<file path="src/rtl/serdes_64b66b_tx_gearbox.sv">
// TX 66b->64b gearbox: packs 32 sequenced 66-bit blocks into 33 64-bit serdes words and owns the TX sequence counter.
// Latency 1 cycle input to O_tx_gb_data; no backpressure, runs every cycle and resyncs on sequence 0.
module serdes_64b66b_tx_gearbox #(
  parameter int C_TX_DATA_WIDTH = 64,
  parameter int C_ERR_CNT_WIDTH = 16
) (
  input  logic                       I_pcs_tx_clk,
  input  logic                       I_pcs_tx_rst_n,
  output logic [5:0]                 O_tx_seq,
  input  logic [C_TX_DATA_WIDTH-1:0] I_tx_data,
  input  logic [1:0]                 I_tx_header,
  input  logic [5:0]                 I_tx_seq,
  output logic [C_TX_DATA_WIDTH-1:0] O_tx_gb_data,
  output logic                       O_tx_gb_locked,
  output logic                       O_tx_seq_err,
  output logic [C_ERR_CNT_WIDTH-1:0] O_tx_seq_err_cnt
);

  typedef enum logic {SYNC_WAIT = 1'b0, LOCKED = 1'b1} state_t;

  state_t                       state_q, state_d;
  logic [C_TX_DATA_WIDTH-1:0]   leftover_q, leftover_d;
  logic [C_TX_DATA_WIDTH-1:0]   gb_data_q, gb_data_d;
  logic [C_TX_DATA_WIDTH-1:0]   lo;
  logic [C_ERR_CNT_WIDTH-1:0]   err_cnt_q;
  logic [5:0]                   seq_cnt_q, prev_seq_q, exp_seq;
  logic [6:0]                   sh_h, sh_d;
  logic                         seq_err_q, seq_err_d, do_pack;

  always_comb begin
    state_d    = state_q;
    leftover_d = leftover_q;
    gb_data_d  = '0;
    seq_err_d  = 1'b0;
    do_pack    = 1'b0;
    lo         = '0;
    exp_seq    = (prev_seq_q == 6'd32) ? 6'd0 : prev_seq_q + 6'd1;
    sh_h       = {I_tx_seq, 1'b0};
    sh_d       = sh_h + 7'd2;

    case (state_q)
      SYNC_WAIT: begin
        leftover_d = '0;
        if (I_tx_seq == 6'd0) begin
          state_d = LOCKED;
          do_pack = 1'b1;
        end
      end
      LOCKED: begin
        if (I_tx_seq != exp_seq || I_tx_seq > 6'd32) begin
          seq_err_d = 1'b1;
          if (I_tx_seq == 6'd0) begin
            do_pack = 1'b1;
          end else begin
            state_d    = SYNC_WAIT;
            leftover_d = '0;
          end
        end else begin
          do_pack = 1'b1;
        end
      end
      default: state_d = SYNC_WAIT;
    endcase

    if (do_pack) begin
      if (I_tx_seq == 6'd32) begin
        gb_data_d  = leftover_q;
        leftover_d = '0;
      end else begin
        // Seq 0 always starts from an empty leftover, which also covers the
        // resync-on-zero case without a separate clear.
        lo         = (I_tx_seq == 6'd0) ? '0 : leftover_q;
        gb_data_d  = lo | (C_TX_DATA_WIDTH'(I_tx_header) << sh_h) | (I_tx_data << sh_d);
        leftover_d = I_tx_data >> (7'd62 - sh_h);
      end
    end
  end

  always_ff @(posedge I_pcs_tx_clk) begin
    if (!I_pcs_tx_rst_n) begin
      state_q    <= SYNC_WAIT;
      leftover_q <= '0;
      gb_data_q  <= '0;
      seq_err_q  <= 1'b0;
      err_cnt_q  <= '0;
      seq_cnt_q  <= '0;
      prev_seq_q <= '0;
    end else begin
      state_q    <= state_d;
      leftover_q <= leftover_d;
      gb_data_q  <= gb_data_d;
      seq_err_q  <= seq_err_d;
      prev_seq_q <= I_tx_seq;
      seq_cnt_q  <= (seq_cnt_q == 6'd32) ? 6'd0 : seq_cnt_q + 6'd1;
      if (seq_err_d && err_cnt_q != '1)
        err_cnt_q <= err_cnt_q + {{(C_ERR_CNT_WIDTH-1){1'b0}}, 1'b1};
    end
  end

  assign O_tx_seq         = seq_cnt_q;
  assign O_tx_gb_data     = gb_data_q;
  assign O_tx_gb_locked   = (state_q == LOCKED);
  assign O_tx_seq_err     = seq_err_q;
  assign O_tx_seq_err_cnt = err_cnt_q;

endmodule
</file>
<file path="config.mk">
export PLATFORM = ihp-sg13g2
export DESIGN_NAME = serdes_64b66b_tx_gearbox
export DESIGN_NICKNAME = d
export VERILOG_FILES = /design/src/rtl/serdes_64b66b_tx_gearbox.sv
export SDC_FILE = /design/constraint.sdc
export NUM_CORES = 1
export LEC_CHECK = 0
export BUFFER_PORTS_ARGS = -buffer_cell sg13g2_buf_4
export CORE_MARGIN = 17
export CORE_UTILIZATION = 41
export CTS_CLUSTER_SIZE = 5
export DETAILED_ROUTE_END_ITERATION = 8
export MAX_ROUTING_LAYER = Metal4
export PLACE_DENSITY_LB_ADDON = 0.05
export SYNTH_ARGS = -nofsm -noshare
export SYNTH_HDL_FRONTEND = slang
export SYNTH_SLANG_ARGS = --single-unit
</file>
<file path="constraint.sdc">
create_clock -name I_pcs_tx_clk -period 1.4 [get_ports I_pcs_tx_clk]
set_input_delay 0.07 -clock I_pcs_tx_clk [delete_from_list [all_inputs] [get_ports I_pcs_tx_clk]]
set_output_delay 0.07 -clock I_pcs_tx_clk [all_outputs]
set_load 0.02 [all_outputs]
</file>
==> results.md, run 1 <==
* Peak supply drop at 0.01376 V
* Die area at 75930 um^2
* Static Leak at 1772 nW
* Sink Count at 158
* Fmax at 611.1 MHz
* WS Path Type: reg2reg
* Syn_area_per_cell at 16.22 um^2
* Buf/Inv on CP at 5
* Max-fanout violation count at 1
* Netlist Area Pre-Place at 23920 um^2
* Largest net degree at the start of global routing at 17
* # Max-Cap Violations at 0
* Pwr Density at 433.3 nW/um^2
* Post-Route WL at 74300 um
* Cells along the critical path: buf_1 > nand3_1 > buf_1 > xnor2_1 > nand2_1 > buf_1 > a221oi_1 > or2_1 > nand2_2 > buf_4 > o21ai_1 > buf_2
* Drt drc at 0
* Sequential fraction of the synthesis area at 32.36%
* #FFs+latches synth at 158
* Share of layout cells above drive strength 1 at 23.20%
* CP max stage cell: dfrbpq_2
* Post-synth cell types at 39
* Power, Total at 0.01416 W
* Max FO, Critical Path at 4
* Fin. Hold Viols at 0
* CTS tree: done
* Area growth from synthesis to layout at 36.58%
* Initial Util at 41.69%
* Tightest Pin Transition at 331.5 ps
* Initial antenna violation count at 0
* Slew HR at 86.78%
* Status: finished, violations left
* RSZ-0062 raised after global routing: yes
* Crit path max-delay family: simple AND/OR/NAND/NOR gates
* DRC marker count from the first detailed-route iteration at 907
* Global route overflow at 0
* Insertion delay to the later sink of the worst-skew pair at 380 ps
* Synth Flop Type: dfrbpq_1
* GRT Util Overall at 17.53%
* HP Class: in2reg
* Fillers at 3215
* Clk buf depth at 3
* Vias in the first global route at 14.01k
* CTS Buf Count at 49
* Area occupied by multi-input gates at 14030 um^2
* Via density per instance at 6.141
* Global-route wire length before repair at 107400 um
* Setup TNS at -21170 ps
* Ant diodes at 0
* CTS Root Cell: buf_8
* Yosys warns at 1
* Final period utilization at 116.9%
* Final Setup Violations at 145
* Comb pwr share at 21.2%
* Setup crit end kind: flop
* Final Max Slew Viols at 0
* Buffers on Ports at 161
* Fin crit period at 1636 ps
* Layout Utilization at 56.94%
* Worst path required time at 1660 ps
* Internal power at 0.01097 W
* Rows at 63
* Power share of the sequential group at 43.5%
* TAP cells at 0
* Switching Share at 22.49%
* Max H-tree Level at 5
* Psw at 0.003184 W
* Nets@finish at 2241
* Wire per inst at 34.27 um
* Vias at 13.31k
* Startpoint types: flop
* FF/Latch Area at 7747 um^2
* Routed Antenna Nets at 0
* Crit path largest cell delay at 200 ps
* Worst-path clk slew at 30 ps
* Worst Path Arrival at 1890 ps
* Clock skew at 8.378 ps
* First-pass DRT Iterations at 5
* Inst Count DP at 2080
* DP HPWL at 62280 um
* Core area at 57380 um^2
* Die span in x at 275.5 um
* Final WS setup at -236.4 ps
* Final cell count without fillers at 2168
* Gpl congestion at 0.6876
* Cell repeated most along the worst path: buf_1
* Clk pwr share at 35.3%
* Dpl ws at -364.7 ps
* Die height at 275.5 um
* Failing checks: fanout limit, setup timing
* I/O pin count at 162
* Synthesized instance count at 1475
-- layout make-up --
class / count / share of cell area (%)
Clock buffer: 50 / 4.626
Multi-Input combinational cell: 1054 / 42.93
Tie cell: 158 / 3.510
Timing Repair Buffer: 704 / 24.48
Inverter: 42 / 0.7053
Sequential cell: 158 / 23.71
Clock inverter: 2 / 0.03332
-- cells by family after synthesis --
kind of cell           after synthesis  share of synthesized area (%)
multiplexers                       267                          26.19
other                                1                        0.03034
buffers and inverters              262                          10.84
AND/OR/NAND/NOR                    454                          15.80
flip-flops                         158                          32.36
AO/OA/AOI/OAI                      315                          13.69
XOR/XNOR                            18                          1.092
-- power groups by stage --
stage | Combinational (W) | Clock, W | Sequential [W]
after CTS | 0.00293 | 0.00505 | 0.00615
final | 0.00300 | 0.00500 | 0.00615
after floorplan | 0.00173 | 0 | 0.00620
after detailed placement | 0.00288 | 0 | 0.00620
after global placement | 0.00287 | 0 | 0.00620
after global routing | 0.00320 | 0.00526 | 0.00615
-- worst paths after layout --
kind	end	cells past startpoint	startpoint	slack, ps
min reg2reg	O_tx_seq_err_cnt[8]	2	O_tx_seq_err_cnt[8]	320
max reg2reg	leftover_q[7]	12	prev_seq_q[2]	-240
max	leftover_q[7]	12	prev_seq_q[2]	-240
min	O_tx_gb_data[0]	4	I_pcs_tx_rst_n	30
-- metrics by stage --
step	hold slack, ps	cell area, um^2
floorplan	261.8	25070
detailed placement	272.1	29910
CTS	0.06437	32330
global route	11.30	32670
global placement	269.3	29910
finish	34.45	32670
-- flip-flops by register name, summed over array words and instances, names as in the netlist --
signal,count
O_tx_seq_err_cnt,16
O_tx_seq_err,1
prev_seq_q,6
leftover_q,64
O_tx_gb_locked,1
O_tx_gb_data,64
O_tx_seq,6
-- repair_timing --
action,CTS,global route
endpoints found under the hold margin,16,0
hold buffers,9,0
gates resized for setup,99,53
setup buffers,14,22
endpoints found under the setup margin,138,146
pin swaps,32,46
-- layer usage --
metal | wire length, um | GRT usage [%]
Metal3 | 36990 | 22.81
Metal4 | 3227 | 0.6641
Metal2 | 34080 | 27.66
Metal5 | 0 | -
-- cells in the mapped netlist (2+ instances only) --
cell	count	area, um^2
and4_1	4	58.06
nand4_1	6	65.32
buf_8	26	613.3
dfrbpq_1	158	7740
or2_1	10	90.72
buf_1	116	841.9
or4_1	2	29.03
nor3_1	24	217.7
buf_4	30	435.5
a21oi_2	3	43.55
nand2b_1	37	335.7
mux2_1	195	3538
a221oi_1	36	522.5
nand2_1	131	950.7
xnor2_1	15	217.7
a21oi_1	87	789.3
or3_1	7	88.91
a21o_1	13	165.1
and2_1	24	217.7
nand3_1	25	226.8
nor2_2	2	21.77
nand3b_1	4	50.80
and3_1	5	63.50
nor3_2	2	32.66
a22oi_1	88	954.7
mux4_1	71	2705
nor4_1	6	65.32
xor2_1	3	43.55
inv_1	41	223.2
nor2b_1	25	226.8
o21ai_1	88	798.3
nand2_2	2	21.77
buf_2	47	426.4
nor2_1	137	994.3
-- worst register-to-register path, stage delays in order, from the launching register on --
cell      delay, ps
dfrbpq_2        200
buf_1            70
nand3_1         130
buf_1           110
xnor2_1         100
nand2_1          90
buf_1            80
a221oi_1        170
or2_1           180
nand2_2          80
buf_4           100
o21ai_1         100
buf_2           120
-- cell usage in the layout (no fill, tap or decap), types with 36 or more instances in the layout --
cell and instances:
inv_1 43, a221oi_1 36, nor2_1 87, a21oi_1 65, o21ai_1 88, nand2_1 127
tiehi 158, mux4_1 71, nand2b_1 36, mux2_1 195, nor2_2 52, buf_2 86
buf_8 82, a22oi_1 88, buf_4 192, buf_1 357, dfrbpq_1 154
Power figures use the tool's default switching activity.
==> run 2: changes to the inputs <==
Settings changed: GPL_TIMING_DRIVEN set to 0, RECOVER_POWER set to 100.
==> results.md, run 2 (synthesis gave the netlist of run 1 again) <==
* Nets@finish at 2032 (-9.3%)
* Share of layout cells above drive strength 1 at 22.00% (-1.2 points)
* Routed Antenna Nets at 0 (unchanged)
* Worst path required time at 1610 ps (-50 ps)
* Crit path largest cell delay at 210 ps (about the same)
* Fin. Hold Viols at 0 (unchanged)
* Startpoint types: flop
* Gpl congestion at 0.7504 (+9.1%)
* HP Class: in2reg
* Core area at 57380 um^2 (unchanged)
* WHS Path Cells at 4 (unchanged)
* Max H-tree Level at 5 (unchanged)
* Largest net degree at the start of global routing at 17 (unchanged)
* Global route overflow at 0 (unchanged)
* Setup crit end kind: flop
* # Max-Cap Violations at 0 (unchanged)
* Ant diodes at 0 (unchanged)
* Initial antenna violation count at 0 (unchanged)
* GRT Util Overall at 20.50% (+3.0 points)
* Wire per inst at 44.71 um (+30%)
* Max-fanout violation count at 1 (unchanged)
* Final Setup Violations at 145 (unchanged)
* Clock skew at 15.84 ps (+7.461 ps)
* Worst-path clk slew at 30 ps (about the same)
* Final WS setup at -345.2 ps (-108.8 ps)
* Die height at 275.5 um (unchanged)
* CTS Root Cell: buf_8
* Insertion delay to the later sink of the worst-skew pair at 390 ps (about the same)
* Final Max Slew Viols at 0 (unchanged)
* Fmax at 573.0 MHz (-6.2%)
* Commonest non-fill, non-tap cell in the layout: buf_1
* Via density per instance at 7.152 (+16%)
* Fin crit period at 1745 ps (+108.8 ps)
* Finished Cell Area at 31150 um^2 (-4.7%)
* Tightest Pin Transition at 387.2 ps (+55.63 ps)
* Sink Count at 158 (unchanged)
* First-pass DRT Iterations at 5 (unchanged)
* Vias at 14.01k (+5.2%)
* Hold path startpoint: I_pcs_tx_rst_n
* Cells along the critical path: buf_1 > xnor2_1 > and2_1 > a21oi_1 > a221oi_1 > a21oi_2 > nand2b_2 > buf_16 > buf_16 > buf_16 > a221oi_1
* Static Leak at 1861 nW (+5.0%)
* Reg2reg setup slack at -350 ps (-110 ps)
* Placement Cell Area at 27280 um^2 (-8.8%)
* Status: finished, violations left
* Max FO, Critical Path at 5 (+1)
* I/O pin count at 162 (unchanged)
* Clk buf depth at 3 (unchanged)
* Final period utilization at 124.7% (+7.8 points)
* Cell repeated most along the worst path: buf_16
* Drt drc at 0 (unchanged)
* CP max stage cell: a221oi_1
* Initial Util at 41.69% (unchanged)
* Rows at 63 (unchanged)
* Failing checks: fanout limit, setup timing
* DP HPWL at 71740 um (+15%)
* Post-Route WL at 87600 um (+18%)
* TAP cells at 0 (unchanged)
* Die span in x at 275.5 um (unchanged)
* Worst Path Arrival at 1950 ps (+60 ps)
* Slew HR at 84.56% (-2.2 points)
* Layout Utilization at 54.29% (-2.6 points)
* Area growth from synthesis to layout at 30.23%
* Buffers on Ports at 94 (-42%)
* Peak supply drop at 0.01511 V (+9.8%)
* WS Path Type: reg2reg
* Global-route wire length before repair at 121200 um (+13%)
* FF-to-FF End: O_tx_gb_data[57]
* CTS Buf Count at 49 (unchanged)
* Die area at 75930 um^2 (unchanged)
* Reg-to-Reg Start: prev_seq_q[4]
* Pwr Density at 451.7 nW/um^2 (+4.3%)
* Worst r2r path cells at 11 (-1)
* Highest-count cells in the layout ignoring fill and taps: buf_1, mux2_1, tiehi
* RSZ-0062 raised after global routing: yes
* Vias in the first global route at 13.87k (-0.99%)
* DRC marker count from the first detailed-route iteration at 1510 (+66%)
* WHS Endpoint: O_tx_seq_err_cnt[15]
* CTS tree: done
* Fillers at 3215 (unchanged)
[run 2: changes by cell type in the layout (fill, tap and decap cells not counted), moves of 21 or more]
cell | previous run | this run
a21oi_1 | 65 | 34
a21oi_2 | 25 | 56
buf_1 | 357 | 279
buf_16 | 28 | 49
buf_4 | 192 | 45
[run 2: layout make-up]
class	instances	area, um^2	area share [%]
clock buffer	50	1511	4.852
tie	158	1147	3.681
sequential	158	7751	24.88
inverter	42	235.9	0.7572
clock inverter	2	10.89	0.03495
multi-input combinational	1054	14260	45.78
timing repair buffer	285	3843	12.34
buffer	210	2391	7.677
[run 2: critical path: cells and delay by family (launching register included)]
family / cells / cell delay, ps
AND/OR/NAND/NOR: 2 / 310
buffers and inverters: 4 / 350
flip-flops: 1 / 200
XOR/XNOR: 1 / 130
AO/OA/AOI/OAI: 4 / 560
[run 2: what timing repair did]
| action | CTS | global route |
|---|---|---|
| hold buffers | 3 | 0 |
| resized for setup | 332 | 75 |
| setup endpoints to repair | 146 | 146 |
| endpoints found under the hold margin | 3 | 0 |
| pin swaps | 57 | 31 |
| setup buffers | 57 | 17 |
[run 2: routing by layer]
| layer | global-route usage, % | share of wire (%) | vias to the layer above | wire [um] |
|---|---|---|---|---|
| Metal2 | 33.86 | 43 | 6833 | 37780 |
| Metal1 | - | - | 6235 | - |
| Metal3 | 24.77 | 46 | 942 | 40710 |
| Metal4 | 1.697 | 10 | 0 | 9102 |
| Metal5 | - | 0 | - | 0 |
[run 2: worst max path at each step]
| stage | from | to | slack (ps) | depth (start not counted) |
|---|---|---|---|---|
| final | prev_seq_q[4] | O_tx_gb_data[57] | -350 | 11 |
| after CTS | prev_seq_q[2] | O_tx_gb_data[41] | -320 | 14 |
| after detailed placement | I_tx_seq[0] | O_tx_gb_data[46] | -1610 | 13 |
| after global placement | I_tx_seq[0] | O_tx_gb_data[46] | -440 | 8 |
| after floorplan | prev_seq_q[0] | O_tx_seq_err_cnt[4] | -70 | 11 |
| after global routing | prev_seq_q[4] | O_tx_gb_data[39] | -420 | 13 |
[run 2: power breakdown]
part | total (W) | switching [W] | internal (W)
Sequential | 0.00615 | 0.00000929 | 0.00614
Combinational | 0.00290 | 0.00170 | 0.00120
Clock | 0.00503 | 0.00162 | 0.00340
[run 2: stage by stage]
stage / power (W) / TNS, ps / std cells / hold WS [ps] / setup slack (ps)
after CTS: 0.01398 / -27050 / 1950 / 19.67 / -322.2
after global routing: 0.01444 / -47220 / 1959 / 37.67 / -415.1
after detailed placement: 0.008818 / -157650 / 1843 / 302.7 / -1607
after global placement: 0.008715 / -33960 / 1726 / 302.4 / -439.6
final: 0.01407 / -34280 / 1959 / 62.28 / -345.2
after floorplan: 0.007931 / -592.2 / 1632 / 261.8 / -65.95
==> run 3: changes to the inputs <==
Clock period 1.4 ns to 2 ns, I/O delays scaled along.
==> results.md, run 3 (synthesis gave the netlist of run 1 again) <==
* Failing checks: fanout limit, setup timing
* Dpl ws at -1070 ps (+536.2 ps)
* Clk buf depth at 3 (unchanged)
* Die span in x at 275.5 um (unchanged)
* Global route overflow at 0 (unchanged)
* Global-route wire length before repair at 118700 um (-2.1%)
* HP Class: in2reg
* Buffers on Ports at 94 (unchanged)
* Slew HR at 81.98% (-2.6 points)
* Share of layout cells above drive strength 1 at 12.11% (-9.9 points)
* Status: finished, violations left
* Area occupied by multi-input gates at 13670 um^2 (-4.1%)
* Worst path required time at 2260 ps (+650 ps)
* Fmax at 492.9 MHz
* Vias in the first global route at 13.72k (-1.1%)
* Via density per instance at 7.162 (+0.15%)
* Final Max Slew Viols at 0 (unchanged)
* Max-fanout violation count at 1 (unchanged)
* Crit path largest cell delay at 350 ps (+140 ps)
* Initial Util at 41.69% (unchanged)
* Area growth from synthesis to layout at 18.72%
* DP HPWL at 71460 um (-0.40%)
* Setup crit end kind: flop
* Rows at 63 (unchanged)
* GRT Util Overall at 20.12% (-0.38 points)
* Static Leak at 1948 nW (+4.7%)
* Final Setup Violations at 1 (-99%)
* Ant diodes at 0 (unchanged)
* Buf/Inv on CP at 8 (+4)
* First-pass DRT Iterations at 5 (unchanged)
* Inst Count DP at 1843 (unchanged)
* CTS Buf Count at 49 (unchanged)
* Clock skew at 14.66 ps (-1.179 ps)
* Commonest non-fill, non-tap cell in the layout: buf_1
* Post-Route WL at 85180 um (-2.8%)
* DRC marker count from the first detailed-route iteration at 1712 (+13%)
* Highest-count cells in the layout ignoring fill and taps: buf_1, mux2_1, dfrbpq_1, tiehi, nor2_1
* RSZ-0062 raised after global routing: yes
* Final WS setup at -28.75 ps (+316.4 ps)
* Die area at 75930 um^2 (unchanged)
* Die height at 275.5 um (unchanged)
* Fin crit period at 2029 ps
* Final cell count without fillers at 1899 (-3.1%)
* I/O pin count at 162 (unchanged)
* Vias at 13.60k (-2.9%)
* Tightest Pin Transition at 451.9 ps (+64.77 ps)
* WS Path Type: in2reg
* Worst-path clk slew at 30 ps (about the same)
* CP max stage cell: buf_1
* Nets@finish at 1973 (-2.9%)
* Cells along the critical path: buf_4 > buf_8 > buf_2 > inv_1 > buf_2 > buf_1 > buf_1 > buf_1 > mux2_1 > mux2_1 > mux2_1 > a22oi_1 > nor2_1
* CTS Root Cell: buf_8
* Fillers at 3495 (+8.7%)
* Wire per inst at 44.85 um (+0.31%)
* Startpoint types: input pin
* Peak supply drop at 0.009085 V (-40%)
* TAP cells at 0 (unchanged)
* Pwr Density at 342.6 nW/um^2 (-24%)
* Insertion delay to the later sink of the worst-skew pair at 390 ps (about the same)
* Sink Count at 158 (unchanged)
* Worst Path Arrival at 2290 ps (+340 ps)
* Max FO, Critical Path at 8 (+3)
* Routed Antenna Nets at 0 (unchanged)
* Gpl congestion at 0.7720 (+2.9%)
* Fin. Hold Viols at 0 (unchanged)
* Drt drc at 0 (unchanged)
* Final period utilization at 101.4%
* # Max-Cap Violations at 0 (unchanged)
* Core area at 57380 um^2 (unchanged)
* Crit path max-delay family: buffers and inverters
* FF/Latch Area at 7740 um^2 (-0.14%)
* Largest net degree at the start of global routing at 17 (unchanged)
* Initial antenna violation count at 0 (unchanged)
* CTS tree: done
* Max H-tree Level at 5 (unchanged)
==> run 3: cell count changes in the layout (fill, tap and decap cells not counted), moves of 9 or more <==
cell / before / now
a21oi_1: 34 / 81
buf_8: 87 / 58
nor2_1: 81 / 131
a21oi_2: 56 / 9
nor3_1: 13 / 22
buf_16: 49 / 17
nor3_2: 13 / 4
nor2_2: 58 / 8
==> run 3: what timing repair did <==
action	CTS	global route
hold buffers	2	0
gates resized for setup	39	40
cloned	0	0
pin swaps	1	4
hold endpoints to repair	4	0
endpoints found under the setup margin	108	74
setup buffers	0	3
==> run 3: final timing paths <==
check                           start                  end  slack [ps]  cells past startpoint
setup / recovery          I_tx_seq[1]       leftover_q[30]         -30                     13
hold / removal          I_tx_data[63]       leftover_q[31]         100                      3
setup reg to reg        prev_seq_q[3]     O_tx_gb_data[57]          70                     13
hold reg to reg   O_tx_seq_err_cnt[8]  O_tx_seq_err_cnt[8]         310                      2
==> run 3: worst reg2reg max path, stage delays in order (launching register included) <==
cell	delay, ps
dfrbpq_1	180
buf_8	80
nor3_1	120
mux2_1	130
nand3b_1	100
buf_2	100
a221oi_1	170
a21oi_1	110
nand2b_1	120
buf_8	100
buf_4	130
buf_4	100
buf_2	140
a221oi_1	170
==> run 3: power by group <==
| part | internal, W | switching, W |
|---|---|---|
| sequential | 0.00429 | 0.00000402 |
| combinational | 0.000785 | 0.00114 |
| clock | 0.00238 | 0.00113 |
==> run 3: per-stage QoR <==
step | util (%) | hold slack (ps) | power [W] | cell area [um^2] | TNS [ps]
floorplan | - | 277.8 | 0.005552 | 25060 | 0
global placement | 46.05 | 309.1 | 0.006097 | 26420 | 0
detailed placement | 47.53 | 309.0 | 0.006167 | 27270 | -79060
CTS | 50.40 | 48.94 | 0.009688 | 28920 | 0
global route | 49.49 | 86.15 | 0.01000 | 28400 | -278.3
finish | 49.49 | 102.5 | 0.009729 | 28400 | -28.75
==> run 3: area by class of cell <==
cell class	count	area share, %
Clock buffer	49	5.296
Buffer	220	8.191
Inverter	42	0.8114
Multi-Input combinational cell	1054	48.14
Sequential cell	158	27.26
Tie cell	158	4.038
Timing Repair Buffer	216	6.229
Clock inverter	2	0.03833
==> run 3: metal layers <==
metal / routed length [um] / GRT usage, % / vias up
Metal1: - / - / 6110
Metal2: 36730 / 33.24 / 6661
Metal3: 40270 / 24.50 / 830
Metal4: 8172 / 1.413 / 0
Metal5: 0 / - / -
